## src/rtl/alu_ctrl_pkg.sv

```systemverilog
// Shared types and constants for the ALU command controller.
// Frame opcodes, controller states and ALU function-group codes.
package alu_ctrl_pkg;

  typedef enum logic [2:0] {
    IDLE,
    LD_A,
    LD_B,
    LD_FUN,
    WAIT,
    TX
  } state_e;

  localparam logic [7:0] CMD_FULL  = 8'hCC;
  localparam logic [7:0] CMD_REUSE = 8'hDD;

  localparam logic [1:0] GRP_ARITH = 2'd0;
  localparam logic [1:0] GRP_LOGIC = 2'd1;
  localparam logic [1:0] GRP_CMP   = 2'd2;
  localparam logic [1:0] GRP_SHIFT = 2'd3;

endpackage

```

## src/rtl/byte_ser.sv

```systemverilog
// Result serialiser: holds the captured result and sends it LSB byte first.
// Ports: clk/rst, load+din capture, busy handshake in, data/vld out, done pulse.
module byte_ser #(
  parameter int OP_WIDTH = 16,
  parameter int BYTE_W   = 8
) (
  input  logic                clk,
  input  logic                rst,
  input  logic                load,
  input  logic [OP_WIDTH-1:0] din,
  input  logic                busy,
  output logic [BYTE_W-1:0]   data,
  output logic                vld,
  output logic                done
);

  localparam int NB = OP_WIDTH / BYTE_W;
  localparam int IW = $clog2(NB) + 1;
  localparam logic [IW-1:0] LAST = IW'(NB - 1);

  logic [OP_WIDTH-1:0] res_q;
  logic [IW-1:0]       idx;
  logic [IW-1:0]       idx_nxt;
  logic                accept;

  assign accept  = vld & ~busy;
  assign done    = accept & (idx == LAST);
  assign idx_nxt = idx + 1'b1;

  always_ff @(posedge clk) begin
    if (rst) begin
      res_q <= '0;
      idx   <= '0;
      vld   <= 1'b0;
      data  <= '0;
    end else if (load) begin
      res_q <= din;
      idx   <= '0;
      vld   <= 1'b1;
      data  <= din[BYTE_W-1:0];
    end else if (accept) begin
      if (idx == LAST) begin
        // Data is left holding the last byte; only vld drops.
        vld <= 1'b0;
        idx <= '0;
      end else begin
        idx  <= idx_nxt;
        data <= res_q[BYTE_W*int'(idx_nxt) +: BYTE_W];
      end
    end
  end

endmodule

```

## src/rtl/alu_cmd_ctrl.sv

```systemverilog
// ALU command controller: parses CC/DD frames, drives the ALU, returns result.
// Ports: RX byte strobe in, ALU operands/fun out, ALU results+flags in, TX out.
module alu_cmd_ctrl
  import alu_ctrl_pkg::*;
#(
  parameter int OP_WIDTH = 16,
  parameter int BYTE_W   = 8
) (
  input  logic                CLK,
  input  logic                RST,
  input  logic [BYTE_W-1:0]   RX_P_DATA,
  input  logic                RX_D_VLD,
  output logic [OP_WIDTH-1:0] ALU_A,
  output logic [OP_WIDTH-1:0] ALU_B,
  output logic [3:0]          ALU_FUN,
  input  logic [OP_WIDTH-1:0] Arith_OUT,
  input  logic [OP_WIDTH:0]   Logic_OUT,
  input  logic [1:0]          CMP_OUT,
  input  logic [OP_WIDTH-1:0] SHIFT_OUT,
  input  logic                Arith_Flag,
  input  logic                Logic_Flag,
  input  logic                CMP_Flag,
  input  logic                SHIFT_Flag,
  output logic [BYTE_W-1:0]   TX_P_DATA,
  output logic                TX_D_VLD,
  input  logic                TX_BUSY,
  output logic                CTRL_BUSY
);

  localparam int NB = OP_WIDTH / BYTE_W;
  localparam int CW = $clog2(NB) + 1;
  localparam logic [CW-1:0] LAST = CW'(NB - 1);

  state_e              state;
  state_e              state_nxt;
  logic [CW-1:0]       cnt;
  logic [CW-1:0]       cnt_nxt;
  logic                ld_a;
  logic                ld_b;
  logic                ld_fun;
  logic                load;
  logic                done;
  logic                sel_flag;
  logic [OP_WIDTH-1:0] result;
  logic                unused_logic_msb;

  // Logic carry-out bit is not returned to the host.
  assign unused_logic_msb = Logic_OUT[OP_WIDTH];

  always_comb begin
    sel_flag = 1'b0;
    result   = '0;
    unique case (ALU_FUN[3:2])
      GRP_ARITH: begin
        sel_flag = Arith_Flag;
        result   = Arith_OUT;
      end
      GRP_LOGIC: begin
        sel_flag = Logic_Flag;
        result   = Logic_OUT[OP_WIDTH-1:0];
      end
      GRP_CMP: begin
        sel_flag = CMP_Flag;
        result   = {{(OP_WIDTH-2){1'b0}}, CMP_OUT};
      end
      GRP_SHIFT: begin
        sel_flag = SHIFT_Flag;
        result   = SHIFT_OUT;
      end
    endcase
  end

  always_comb begin
    state_nxt = state;
    cnt_nxt   = cnt;
    ld_a      = 1'b0;
    ld_b      = 1'b0;
    ld_fun    = 1'b0;
    load      = 1'b0;
    unique case (state)
      IDLE: begin
        if (RX_D_VLD) begin
          if (RX_P_DATA == CMD_FULL)
            state_nxt = LD_A;
          else if (RX_P_DATA == CMD_REUSE)
            state_nxt = LD_FUN;
        end
      end
      LD_A: begin
        if (RX_D_VLD) begin
          ld_a = 1'b1;
          if (cnt == LAST) begin
            cnt_nxt   = '0;
            state_nxt = LD_B;
          end else begin
            cnt_nxt = cnt + 1'b1;
          end
        end
      end
      LD_B: begin
        if (RX_D_VLD) begin
          ld_b = 1'b1;
          if (cnt == LAST) begin
            cnt_nxt   = '0;
            state_nxt = LD_FUN;
          end else begin
            cnt_nxt = cnt + 1'b1;
          end
        end
      end
      LD_FUN: begin
        if (RX_D_VLD) begin
          ld_fun    = 1'b1;
          state_nxt = WAIT;
        end
      end
      WAIT: begin
        if (sel_flag) begin
          load      = 1'b1;
          state_nxt = TX;
        end
      end
      TX: begin
        if (done)
          state_nxt = IDLE;
      end
      default: state_nxt = IDLE;
    endcase
  end

  always_ff @(posedge CLK) begin
    if (RST) begin
      state     <= IDLE;
      cnt       <= '0;
      CTRL_BUSY <= 1'b0;
    end else begin
      state     <= state_nxt;
      cnt       <= cnt_nxt;
      CTRL_BUSY <= (state_nxt != IDLE);
    end
  end

  always_ff @(posedge CLK) begin
    if (RST) begin
      ALU_A   <= '0;
      ALU_B   <= '0;
      ALU_FUN <= '0;
    end else begin
      if (ld_a)
        ALU_A[BYTE_W*int'(cnt) +: BYTE_W] <= RX_P_DATA;
      if (ld_b)
        ALU_B[BYTE_W*int'(cnt) +: BYTE_W] <= RX_P_DATA;
      if (ld_fun)
        ALU_FUN <= RX_P_DATA[3:0];
    end
  end

  byte_ser #(
    .OP_WIDTH(OP_WIDTH),
    .BYTE_W  (BYTE_W)
  ) u_ser (
    .clk (CLK),
    .rst (RST),
    .load(load),
    .din (result),
    .busy(TX_BUSY),
    .data(TX_P_DATA),
    .vld (TX_D_VLD),
    .done(done)
  );

endmodule

```

## config.mk

```make
export PLATFORM = ihp-sg13g2
export DESIGN_NAME = alu_cmd_ctrl
export DESIGN_NICKNAME = d
export VERILOG_FILES = /design/src/rtl/alu_ctrl_pkg.sv /design/src/rtl/byte_ser.sv /design/src/rtl/alu_cmd_ctrl.sv
export SDC_FILE = /design/constraint.sdc
export NUM_CORES = 1
export LEC_CHECK = 0
export ABC_CLOCK_PERIOD_IN_PS = 1400
export BUFFER_PORTS_ARGS = -buffer_cell sg13g2_buf_1
export CAP_MARGIN = 10
export CORE_MARGIN = 24
export CORE_UTILIZATION = 53
export DETAILED_ROUTE_END_ITERATION = 7
export GPL_TIMING_DRIVEN = 0
export PLACE_DENSITY = 0.82
export SYNTH_ARGS = -nofsm -noshare
export SYNTH_HDL_FRONTEND = slang
export SYNTH_SLANG_ARGS = --single-unit
export TNS_END_PERCENT = 50
```

## constraint.sdc

```tcl
create_clock -name CLK -period 1.4 [get_ports CLK]
set_clock_uncertainty 0.15 [all_clocks]
set_input_delay 0.42 -clock CLK [delete_from_list [all_inputs] [get_ports CLK]]
set_output_delay 0.42 -clock CLK [all_outputs]
set_load 0.02 [all_outputs]
```

==> summary.md, run 1 <==
| Metric | Value |
|---|---|
| Largest net degree at the start of global routing | 17 |
| Post-layout util | 0.7624 |
| #FFs+latches synth | 69 |
| Antenna violations before repair | 0 |
| H-tree levels | 4 |
| Violated checks | max-fanout violations, negative setup slack |
| Routed wire length per instance | ~29 microns |
| Largest family of logic cells by synthesized area | simple AND/OR/NAND/NOR gates |
| Post-Layout Cell Count | just over 600 |
| Critical path class | flip-flop to flip-flop |
| # diodes | 0 |
| Fin. Hold Viols | 0 |
| Vias | 3543 |
| Highest clock rate | 0.7053 GHz |
| R2R setup slack | -20 ps |
| Seq/Total Area, Yosys | 0.5164 |
| Hold Path Depth | 2 |
| Pre-antenna DRT Iters | 5 |
| Yosys top cell by area | dfrbpq_1 |
| Core area | between 10000 and 15000 sq um |
| HPWL after detailed placement | 13.33 mm |
| CP max-delay cell | dfrbpq_2 |
| Ys Warns | 1 |
| Commonest non-fill, non-tap cells in the layout | 147 x buf_1, 69 x tiehi, 68 x dfrbpq_1 |
| DRC violations left | 0 |
| Nets | 672 |
| Synth Instances | 373 |
| Tmin final | 1418 ps |
| Initial drt markers | 331 |
| Die Width | 159.1 microns |
| Die ar. | between 20000 and 30000 sq um |
| Global route overflow | 0 |
| Worst Path Max Fanout | 6 |
| # hold bufs at CTS | 0 |
| Top cell type's share of synthesized area | 0.5164 |
| Gr usage total | 0.09497 |
| Pleak | 0.2298 uW |
| Critical Path Max Stage Delay | 210 ps |
| Synth cell types | 36 |
| Compound-Gate Fraction of Synth Area | 0.1294 |
| Unrepaired setup endpoints after global routing | true |
| Pwr dens | 477.3 nW/um^2 |
| Max Slew Vio Count | 0 |
| Vias in the first global route | 3586 |
| Hold Path Class | flip-flop to flip-flop |
| Reg2Reg Depth | 7 |
| CTS Buf Count | 17 |
| R2R Path Start | ALU_FUN[3] |
| Peak VDD IR | 17470 uV |
| Number of nets still failing antenna checks after routing | 0 |
| Fin crit share | 1.013 |
| WP data required | 1460 ps |
| Reg-to-reg critical path endpoint | u_ser.res_q[10] |
| Simple-gate share of the synthesized area | 0.2217 |
| Wirelength, routed | 17.52 mm |
| PnR worst setup slack | -17.91 ps |
| Number of port buffers | 110 |
| Xor/xnor share of the synthesized area | 0.008870 |
| First-pass GRT wire length | 26.70 mm |
| CP Capture Type | flip-flop |
| Max-cap violations | 0 |
| CTS Sinks | 69 |
| Worst-margin pin slew | approximately 290 ps |
| Placed Cells | around 570 |
| Initial Util | 0.5578 |
| Status | finished with violations |
| Design Power | 4270 uW |
| Drt via density | about 5.8 |
| I/O Pins | 113 |
| Syn-to-layout area delta | 36.67% |
| Post-synthesis mux area share | 0.07539 |
| Die Y | 159.1 microns |
| Max Buffers Root-to-Sink | 2 |
| Crit path capture | u_ser.res_q[10] |
| Crit path arrival time | 1470 ps |
| FP Rows | 28 |
| CTS tree | done |
| Synth area leaders | dfrbpq_1 52%, a21oi_1 6.5%, mux2_1 6.4% |
| Cell Area, Synth | 6546 sq um |
| Most common cell after layout, fill and taps aside | buf_1 |
| Worst skew pair latency | 340 ps |
| Worst hold slack | 148.9 ps |
| Syn_area_per_cell | 17.55 sq um |
| Share of layout cells above drive strength 1 | 0.1433 |
| Worst Setup Start Kind | flip-flop |
| Critical-path cell list | buf_8, mux2_1, nand3b_1, a21o_2, buf_2, a221oi_1, nor3_1 |
| Clock root cell | buf_4 |
| Max-fanout violation count | 1 |
| GPL Wtd Cong | about 0.53 |
| # Taps | 0 |
| Final Setup Violations | 5 |
| Slew HR | 0.8828 |
| Worst Setup SP | ALU_FUN[3] |
| Clock slew seen by the registers of the worst setup and hold paths | roughly 30 ps |
metrics by stage:
step | TNS (ps) | worst slack (ps) | area (sq um)
after global routing | -1544 | -105.4 | 8947
after detailed placement | -22470 | -692.7 | 7998
final | -36.48 | -17.91 | 8947
after CTS | -467.1 | -47.19 | 8872
after global placement | -9282 | -252.7 | 7838
after floorplan | 0 | 12.22 | 7040
worst min path at each step:
stage	from	end	slack, ps
finish	ALU_B[5]	ALU_B[5]	150
global route	Arith_OUT[14]	u_ser.res_q[14]	150
CTS	RX_P_DATA[5]	ALU_B[5]	130
detailed placement	cnt[1]	cnt[1]	130
global placement	cnt[1]	cnt[1]	130
floorplan	cnt[1]	cnt[1]	120
power breakdown:
part	switching, uW	internal [uW]
clock	566	884
combinational	94.3	58.9
sequential	0.498	2670
total	660	3610
timing repair:
item                                    in CTS  in global routing
cloned                                       0                  0
pin swaps                                    9                 13
gates resized for setup                     47                 26
endpoints found under the setup margin      37                 47
setup buffers                               16                  4
cell usage after synthesis:
library cell,instances
nand4_1,3
nand3_1,4
and2_1,18
tiehi,1
nor4_1,2
a21o_1,6
a21oi_2,2
dfrbpq_1,69
buf_2,3
buf_1,19
nand2b_2,6
a21oi_1,47
nand2_1,54
a221oi_1,10
nor2b_2,2
o21ai_1,2
inv_1,4
or3_1,8
xnor2_1,4
nand2b_1,14
a22oi_1,14
buf_4,2
nor2_1,27
nand3b_1,3
nor3_2,1
mux2_1,23
nor2b_1,4
mux4_1,2
buf_16,1
nor3_1,8
nand2_2,2
and4_1,1
and3_1,3
nor4_2,1
or2_1,1
buf_8,2
state kept, by name, summed over array words and instances (netlist names):
register	cells
ALU_B	16
cnt	2
ALU_A	16
u_ser.data	8
CTRL_BUSY	1
u_ser.vld	1
u_ser.idx	2
ALU_FUN	4
state	3
u_ser.res_q	16
cell families after synthesis:
| group | Yosys count |
|---|---|
| other | 1 |
| DFF | 69 |
| buffers and inverters | 31 |
| xor gates and xnor gates | 4 |
| AOI/OAI and AO/OA | 81 |
| and+or+nand+nor | 162 |
| muxes | 25 |
cell type report:
type / instances / area, sq um
multi-input combinational: 272 / 2992
clock buffer: 17 / 391.9
buffer: 25 / 324.8
timing repair buffer: 147 / 1272
tie: 69 / 500.8
fill: 514 / 2789
clock inverter: 11 / 59.88
inverter: 4 / 23.59
sequential: 69 / 3382
layer usage:
| layer | routed length, microns | vias up | track usage |
|---|---|---|---|
| Metal1 | - | 1757 | - |
| Metal5 | 26 | - | 0 |
| Metal4 | 1190 | 7 | 0.005610 |
| Metal2 | 9044 | 1594 | 0.2467 |
| Metal3 | 7256 | 185 | 0.1404 |
worst max-delay path, delay by kind of cell (launching register included):
family / cells / cell delay, ps
AOI/OAI and AO/OA: 2 / 350
and+or+nand+nor: 2 / 230
DFF: 1 / 210
buffers and inverters: 2 / 200
muxes: 1 / 140
Note: power is estimated with default switching activity, not from simulation.
==> inputs of run 2 (changes only) <==
- MAX_ROUTING_LAYER: default -> Metal4
- PLACE_DENSITY: 0.82 -> 0.87
==> run 2 against run 1 <==
Net effect: the run still ends with max-fanout violations, negative setup slack unresolved; via count is 12% higher; cell count is 1.1% higher; sequential share of layout area is 0.31 points lower; setup slack worse by 170 ps; hold slack worse by 6.7 ps; critical path depth is 3 higher; non-clock buffer count is 7 higher; core utilization is 0.68 points higher; clock power hardly changed; sequential cell count stayed put; first-iteration DRC count is 7.9% lower.
==> summary.md, run 2 (synthesis results as in run 1) <==
| Metric | Value |
|---|---|
| Most common cell after layout, fill and taps aside | buf_1 |
| First-pass GRT wire length | 26.37 mm |
| CP Capture Type | flip-flop |
| Hold Path Class | flip-flop to flip-flop |
| Number of port buffers | 110 |
| Worst skew pair latency | 340 ps |
| Post-Layout Cell Count | 621 |
| Vias in the first global route | about 3700 |
| Highest clock rate | roughly 0.63 GHz |
| Metal3 wire len | 7.946 mm |
| Worst Setup Start Kind | flip-flop |
| Critical path class | flip-flop to flip-flop |
| Pleak | 0.2376 uW |
| CTS Sinks | 69 |
| Design Power | 4311 uW |
| Filler instances | between 400 and 500 |
| Max Slew Vio Count | 0 |
| Placed Cells | 573 |
| Max-cap violations | 0 |
| DRT Metal2 WL | 9.495 mm |
| Worst-margin pin slew | 342.2 ps |
| Peak VDD IR | 9984 uV |
| Die ar. | ~25000 sq um |
| Crit path arrival time | 1630 ps |
| R2R Path Start | ALU_FUN[3] |
| Max Buffers Root-to-Sink | 2 |
| Reg-to-reg critical path endpoint | u_ser.res_q[13] |
| Reg2Reg Depth | 10 |
| HPWL after detailed placement | 12.80 mm |
| Worst Path Max Fanout | 8 |
| Wirelength, routed | 19.90 mm |
| Slew HR | 0.8635 |
| I/O Pins | 113 |
| Drt via density | between 6 and 7 |
| Routed wire length per instance | ~32 microns |
| Core area | about 12000 sq um |
| Worst Setup SP | ALU_FUN[3] |
| Status | finished with violations |
| Critical-path cell list | buf_1, buf_8, mux2_1, nand3_1, a21oi_2, buf_8, buf_16, buf_16, nor2_1, nor3_1 |
| Post-layout util | 0.7692 |
| CTS tree | done |
| Top flop regs | ALU_A x16, ALU_B x16, u_ser.res_q x16 |
| CP max-delay cell | nand3_1 |
| Max-fanout violation count | 1 |
| Share of layout cells above drive strength 1 | 0.1449 |
| PnR worst setup slack | -182.9 ps |
| Die Y | approximately 160 microns |
| FF+latch area | 3384 sq um |
| H-tree levels | 4 |
| # diodes | 0 |
| Syn-to-layout area delta | 37.89% |
| Number of nets still failing antenna checks after routing | 0 |
| Area of the multi-input gates | around 3000 sq um |
| Largest net degree at the start of global routing | 17 |
| Tmin final | around 1600 ps |
| Critical Path Max Stage Delay | 210 ps |
| R2R setup slack | -180 ps |
| Clock root cell | buf_4 |
| CTS Buf Count | 17 |
| Unrepaired setup endpoints after global routing | true |
| Pre-antenna DRT Iters | 5 |
| Pwr dens | 477.5 nW/um^2 |
| Gr usage total | 0.1294 |
| Pre-CTS WS | -643.7 ps |
| Commonest non-fill, non-tap cells in the layout | 155 x buf_1, 69 x tiehi, 67 x dfrbpq_1 |
| Clock slew seen by the registers of the worst setup and hold paths | 30 ps |
| DRC violations left | 0 |
| Crit path capture | u_ser.res_q[13] |
| Antenna violations before repair | 0 |
| Vias | 3970 |
| Initial drt markers | 305 |
| Fin crit share | 1.131 |
| Nets | roughly 680 |
| Metal4 WL | about 2.5 mm |
| Final Setup Violations | 35 |
| # Taps | 0 |
| Violated checks | max-fanout violations, negative setup slack |
| Initial Util | 0.5578 |
| Fin. Hold Viols | 0 |
| Dpl cell area | around 8000 sq um |
| Post-Layout Inst Area | 9027 sq um |
| WP data required | 1450 ps |
| FP Rows | 28 |
| Global route overflow | 0 |
| Die Width | approximately 160 microns |
| GPL Wtd Cong | 0.6561 |
run 2: worst max-delay path: cells and delay by family (launching register included):
kind	cells	cell delay [ps]
buffers and inverters	5	430
and+or+nand+nor	3	380
DFF	1	200
AOI/OAI and AO/OA	1	140
muxes	1	150
run 2: per-stage QoR:
step / TNS, ps / hold slack, ps
final: -3884 / 142.2
after CTS: -24.86 / 146.8
after floorplan: 0 / 116.4
after detailed placement: -21030 / 137.8
after global routing: -5834 / 143.7
after global placement: -8815 / 128.6
run 2: worst min-delay path by stage:
stage / start / endpoint / depth (start not counted)
finish: ALU_B[1] / ALU_B[1] / 2
global route: RX_P_DATA[5] / ALU_B[5] / 3
CTS: ALU_B[1] / ALU_B[1] / 2
detailed placement: ALU_B[1] / ALU_B[1] / 2
global placement: cnt[1] / cnt[1] / 2
floorplan: cnt[1] / cnt[1] / 2
run 2: layer usage:
| metal | vias to the layer above | global-route usage | part of all wire |
|---|---|---|---|
| Metal1 | 1775 | - | - |
| Metal2 | 1869 | 0.2430 | 0.48 |
| Metal3 | 326 | 0.1379 | 0.40 |
| Metal4 | 0 | 0.004909 | 0.12 |
| Metal5 | - | - | 0 |
run 2: cell type report:
class,instances,share of cell area
buffer,25,0.03156
multi-input combinational,272,0.3351
clock inverter,11,0.006633
tie,69,0.05548
timing repair buffer,154,0.1506
sequential,69,0.3749
clock buffer,17,0.04342
inverter,4,0.002412
run 2: repair_timing:
item | 4_1_cts | 5_1_grt
gates cloned | 0 | 0
hold endpoints to repair | 0 | 0
setup buffers | 11 | 12
gates resized for setup | 34 | 44
pin swaps | 11 | 16
setup endpoints to repair | 36 | 49
hold buffers | 0 | 0
run 2: power breakdown:
| part | switching [uW] | internal, uW | total (uW) |
|---|---|---|---|
| registers | 0.537 | 2670 | 2670 |
| logic | 103 | 58.4 | 162 |
| clock network | 597 | 885 | 1480 |
==> inputs of run 3 (changes only) <==
- ABC_CLOCK_PERIOD_IN_PS: 1400 -> 1500
- CORE_UTILIZATION: 53 -> 54
- CTS_BUF_LIST: default -> sg13g2_buf_8
- PLACE_DENSITY: 0.87 -> 0.88
- REMOVE_ABC_BUFFERS: default -> 1
- clock period: 1.4 -> 1.5 ns (I/O delays scaled with it)
==> run 3 against run 2 <==
Net effect: the run ends with max-fanout violations unresolved; sequential power shrank 7%; maximum frequency grew 10%; wire length shrank 20%; clock power shrank 8%; via count shrank 16%; cell count shrank 5.3%; setup slack gained 250 ps; critical path depth shrank 2; sequential share of layout area grew 2.8 points; combinational power shrank 17%; die area shrank 1.3%; highest routed layer unchanged.
==> summary.md, run 3 (synthesis results as in run 1) <==
| Metric | Value |
|---|---|
| Placed Cells | 559 |
| Pre-CTS WS | -532.6 ps |
| TNS Setup | 0 ps |
| Clock power frac | 0.342 |
| PnR worst setup slack | between 60 and 70 ps |
| Routed wire length per instance | 27.01 microns |
| Tmin final | 1433 ps |
| Hold Path Class | flip-flop to flip-flop |
| Largest net degree at the start of global routing | 17 |
| Die Y | 158.1 microns |
| # Taps | 0 |
| Pint | 3391 uW |
| Worst hold slack | 144.9 ps |
| Filler instances | 543 |
| Wirelength, routed | between 15 and 20 mm |
| Max Slew Vio Count | 0 |
| Fin. Hold Viols | 0 |
| Max-fanout violation count | 1 |
| Clock slew seen by the registers of the worst setup and hold paths | around 30 ps |
| Worst-margin pin slew | 346.9 ps |
| Critical path class | flip-flop to flip-flop |
| Clock root cell | buf_8 |
| DRC violations left | 0 |
| Number of port buffers | around 110 |
| Peak VDD IR | 7116 uV |
| Post-Layout Cell Count | just under 600 |
| Violated checks | max-fanout violations |
| Top Family by Delay on Critical Path | buffers and inverters |
| Crit path arrival time | 1390 ps |
| WP data required | 1450 ps |
| Comb pwr share | 0.034 |
| Worst Setup Start Kind | flip-flop |
| GPL Wtd Cong | 0.6351 |
| Net Sw Power | 597.3 uW |
| Sw frac | 0.1498 |
| Worst skew pair latency | 230 ps |
| Sequential Power Share | 0.625 |
| Drt via density | 5.638 |
| Global route overflow | 0 |
| FF+latch area | 3384 sq um |
| CTS Sinks | 69 |
| Core area | roughly 12000 sq um |
| Number of nets still failing antenna checks after routing | 0 |
| Final Setup Violations | 0 |
| Highest clock rate | 0.6977 GHz |
| First-pass GRT wire length | 24.22 mm |
| CP max-delay cell | dfrbpq_2 |
| Slew HR | 0.8617 |
| CTS Buf Count | 17 |
| Status | finished with violations |
| Max-cap violations | 0 |
| CP Capture Type | flip-flop |
| Commonest non-fill, non-tap cells in the layout | 130 x buf_1, 69 x tiehi, 67 x dfrbpq_1 |
| Fin crit share | 0.9555 |
| Die ar. | 25000 sq um |
| HPWL after detailed placement | 12.62 mm |
| # diodes | 0 |
| Critical Path Max Stage Delay | 210 ps |
| # hold bufs at CTS | 0 |
| Pre-antenna DRT Iters | 4 |
| Vias in the first global route | 3431 |
| Initial Util | 0.5627 |
| Most common cell after layout, fill and taps aside | buf_1 |
| Top flop regs | ALU_A x16, ALU_B x16, u_ser.res_q x16 |
| Pwr dens | roughly 470 nW/um^2 |
| WP buf/inv | 3 |
| Initial drt markers | roughly 260 |
| DRT Metal2 WL | 8.887 mm |
| Vias | 3315 |
| Share of layout cells above drive strength 1 | 0.09184 |
| FP Rows | 28 |
| Area of the multi-input gates | 2881 sq um |
| Die Width | 158.1 microns |
| Most frequent CP cell | buf_1 |
| Critical-path cell list | buf_8, mux2_1, nand3_1, a21oi_2, buf_1, buf_1, or3_1, a21oi_1 |
| Metal4 WL | 1.031 mm |
| Gr usage total | 0.1242 |
| Metal3 wire len | approximately 6.0 mm |
| Post-layout util | 0.7218 |
| I/O Pins | roughly 110 |
| Antenna violations before repair | 0 |
| Syn-to-layout area delta | 28.27% |
| CTS tree | done |
| Worst Path Max Fanout | 8 |
| H-tree levels | 4 |
| Pleak | roughly 0.25 uW |
| Nets | 646 |
| Max Buffers Root-to-Sink | 2 |
## run 3: final cells by class
type / count / area share
tie: 69 / 0.05964
sequential: 69 / 0.4030
multi-input combinational: 272 / 0.3431
inverter: 4 / 0.002593
clock buffer: 17 / 0.04775
clock inverter: 11 / 0.007131
timing repair buffer: 146 / 0.1368
## run 3: path summary, 6_finish.rpt
check                   from  slack [ps]  cells after the start             to
setup / recovery  ALU_FUN[3]          70                      8  u_ser.data[2]
hold / removal      ALU_B[3]         140                      2       ALU_B[3]
setup reg to reg  ALU_FUN[3]          70                      8  u_ser.data[2]
hold reg to reg     ALU_B[3]         140                      2       ALU_B[3]
## run 3: repair_timing
item / CTS / global route
setup buffers: 1 / 3
gates resized for setup: 17 / 15
endpoints found under the setup margin: 34 / 34
pin swaps: 0 / 4
## run 3: worst reg2reg max path: stages (launching register included)
cell,delay (ps)
dfrbpq_2,210
buf_8,100
mux2_1,150
nand3_1,150
a21oi_2,160
buf_1,110
buf_1,120
or3_1,120
a21oi_1,60
## run 3: layer usage
| metal | global-route usage | part of all wire | up-vias |
|---|---|---|---|
| Metal3 | 0.1194 | 0.38 | 133 |
| Metal1 | - | - | 1705 |
| Metal5 | - | 0 | - |
| Metal4 | 0.009818 | 0.065 | 0 |
| Metal2 | 0.2449 | 0.56 | 1477 |
## run 3: per-stage QoR
stage	instance area, sq um	power (uW)
floorplan	6753	2564
global placement	7559	2630
detailed placement	7806	2642
CTS	8314	3996
global route	8397	4102
finish	8397	3988
## run 3: power groups by stage
| stage | logic [uW] | clock network, uW | registers, uW |
|---|---|---|---|
| after floorplan | 48.3 | 0 | 2520 |
| after global placement | 115 | 0 | 2520 |
| after detailed placement | 127 | 0 | 2510 |
| after CTS | 129 | 1380 | 2490 |
| after global routing | 150 | 1460 | 2490 |
| final | 134 | 1360 | 2490 |
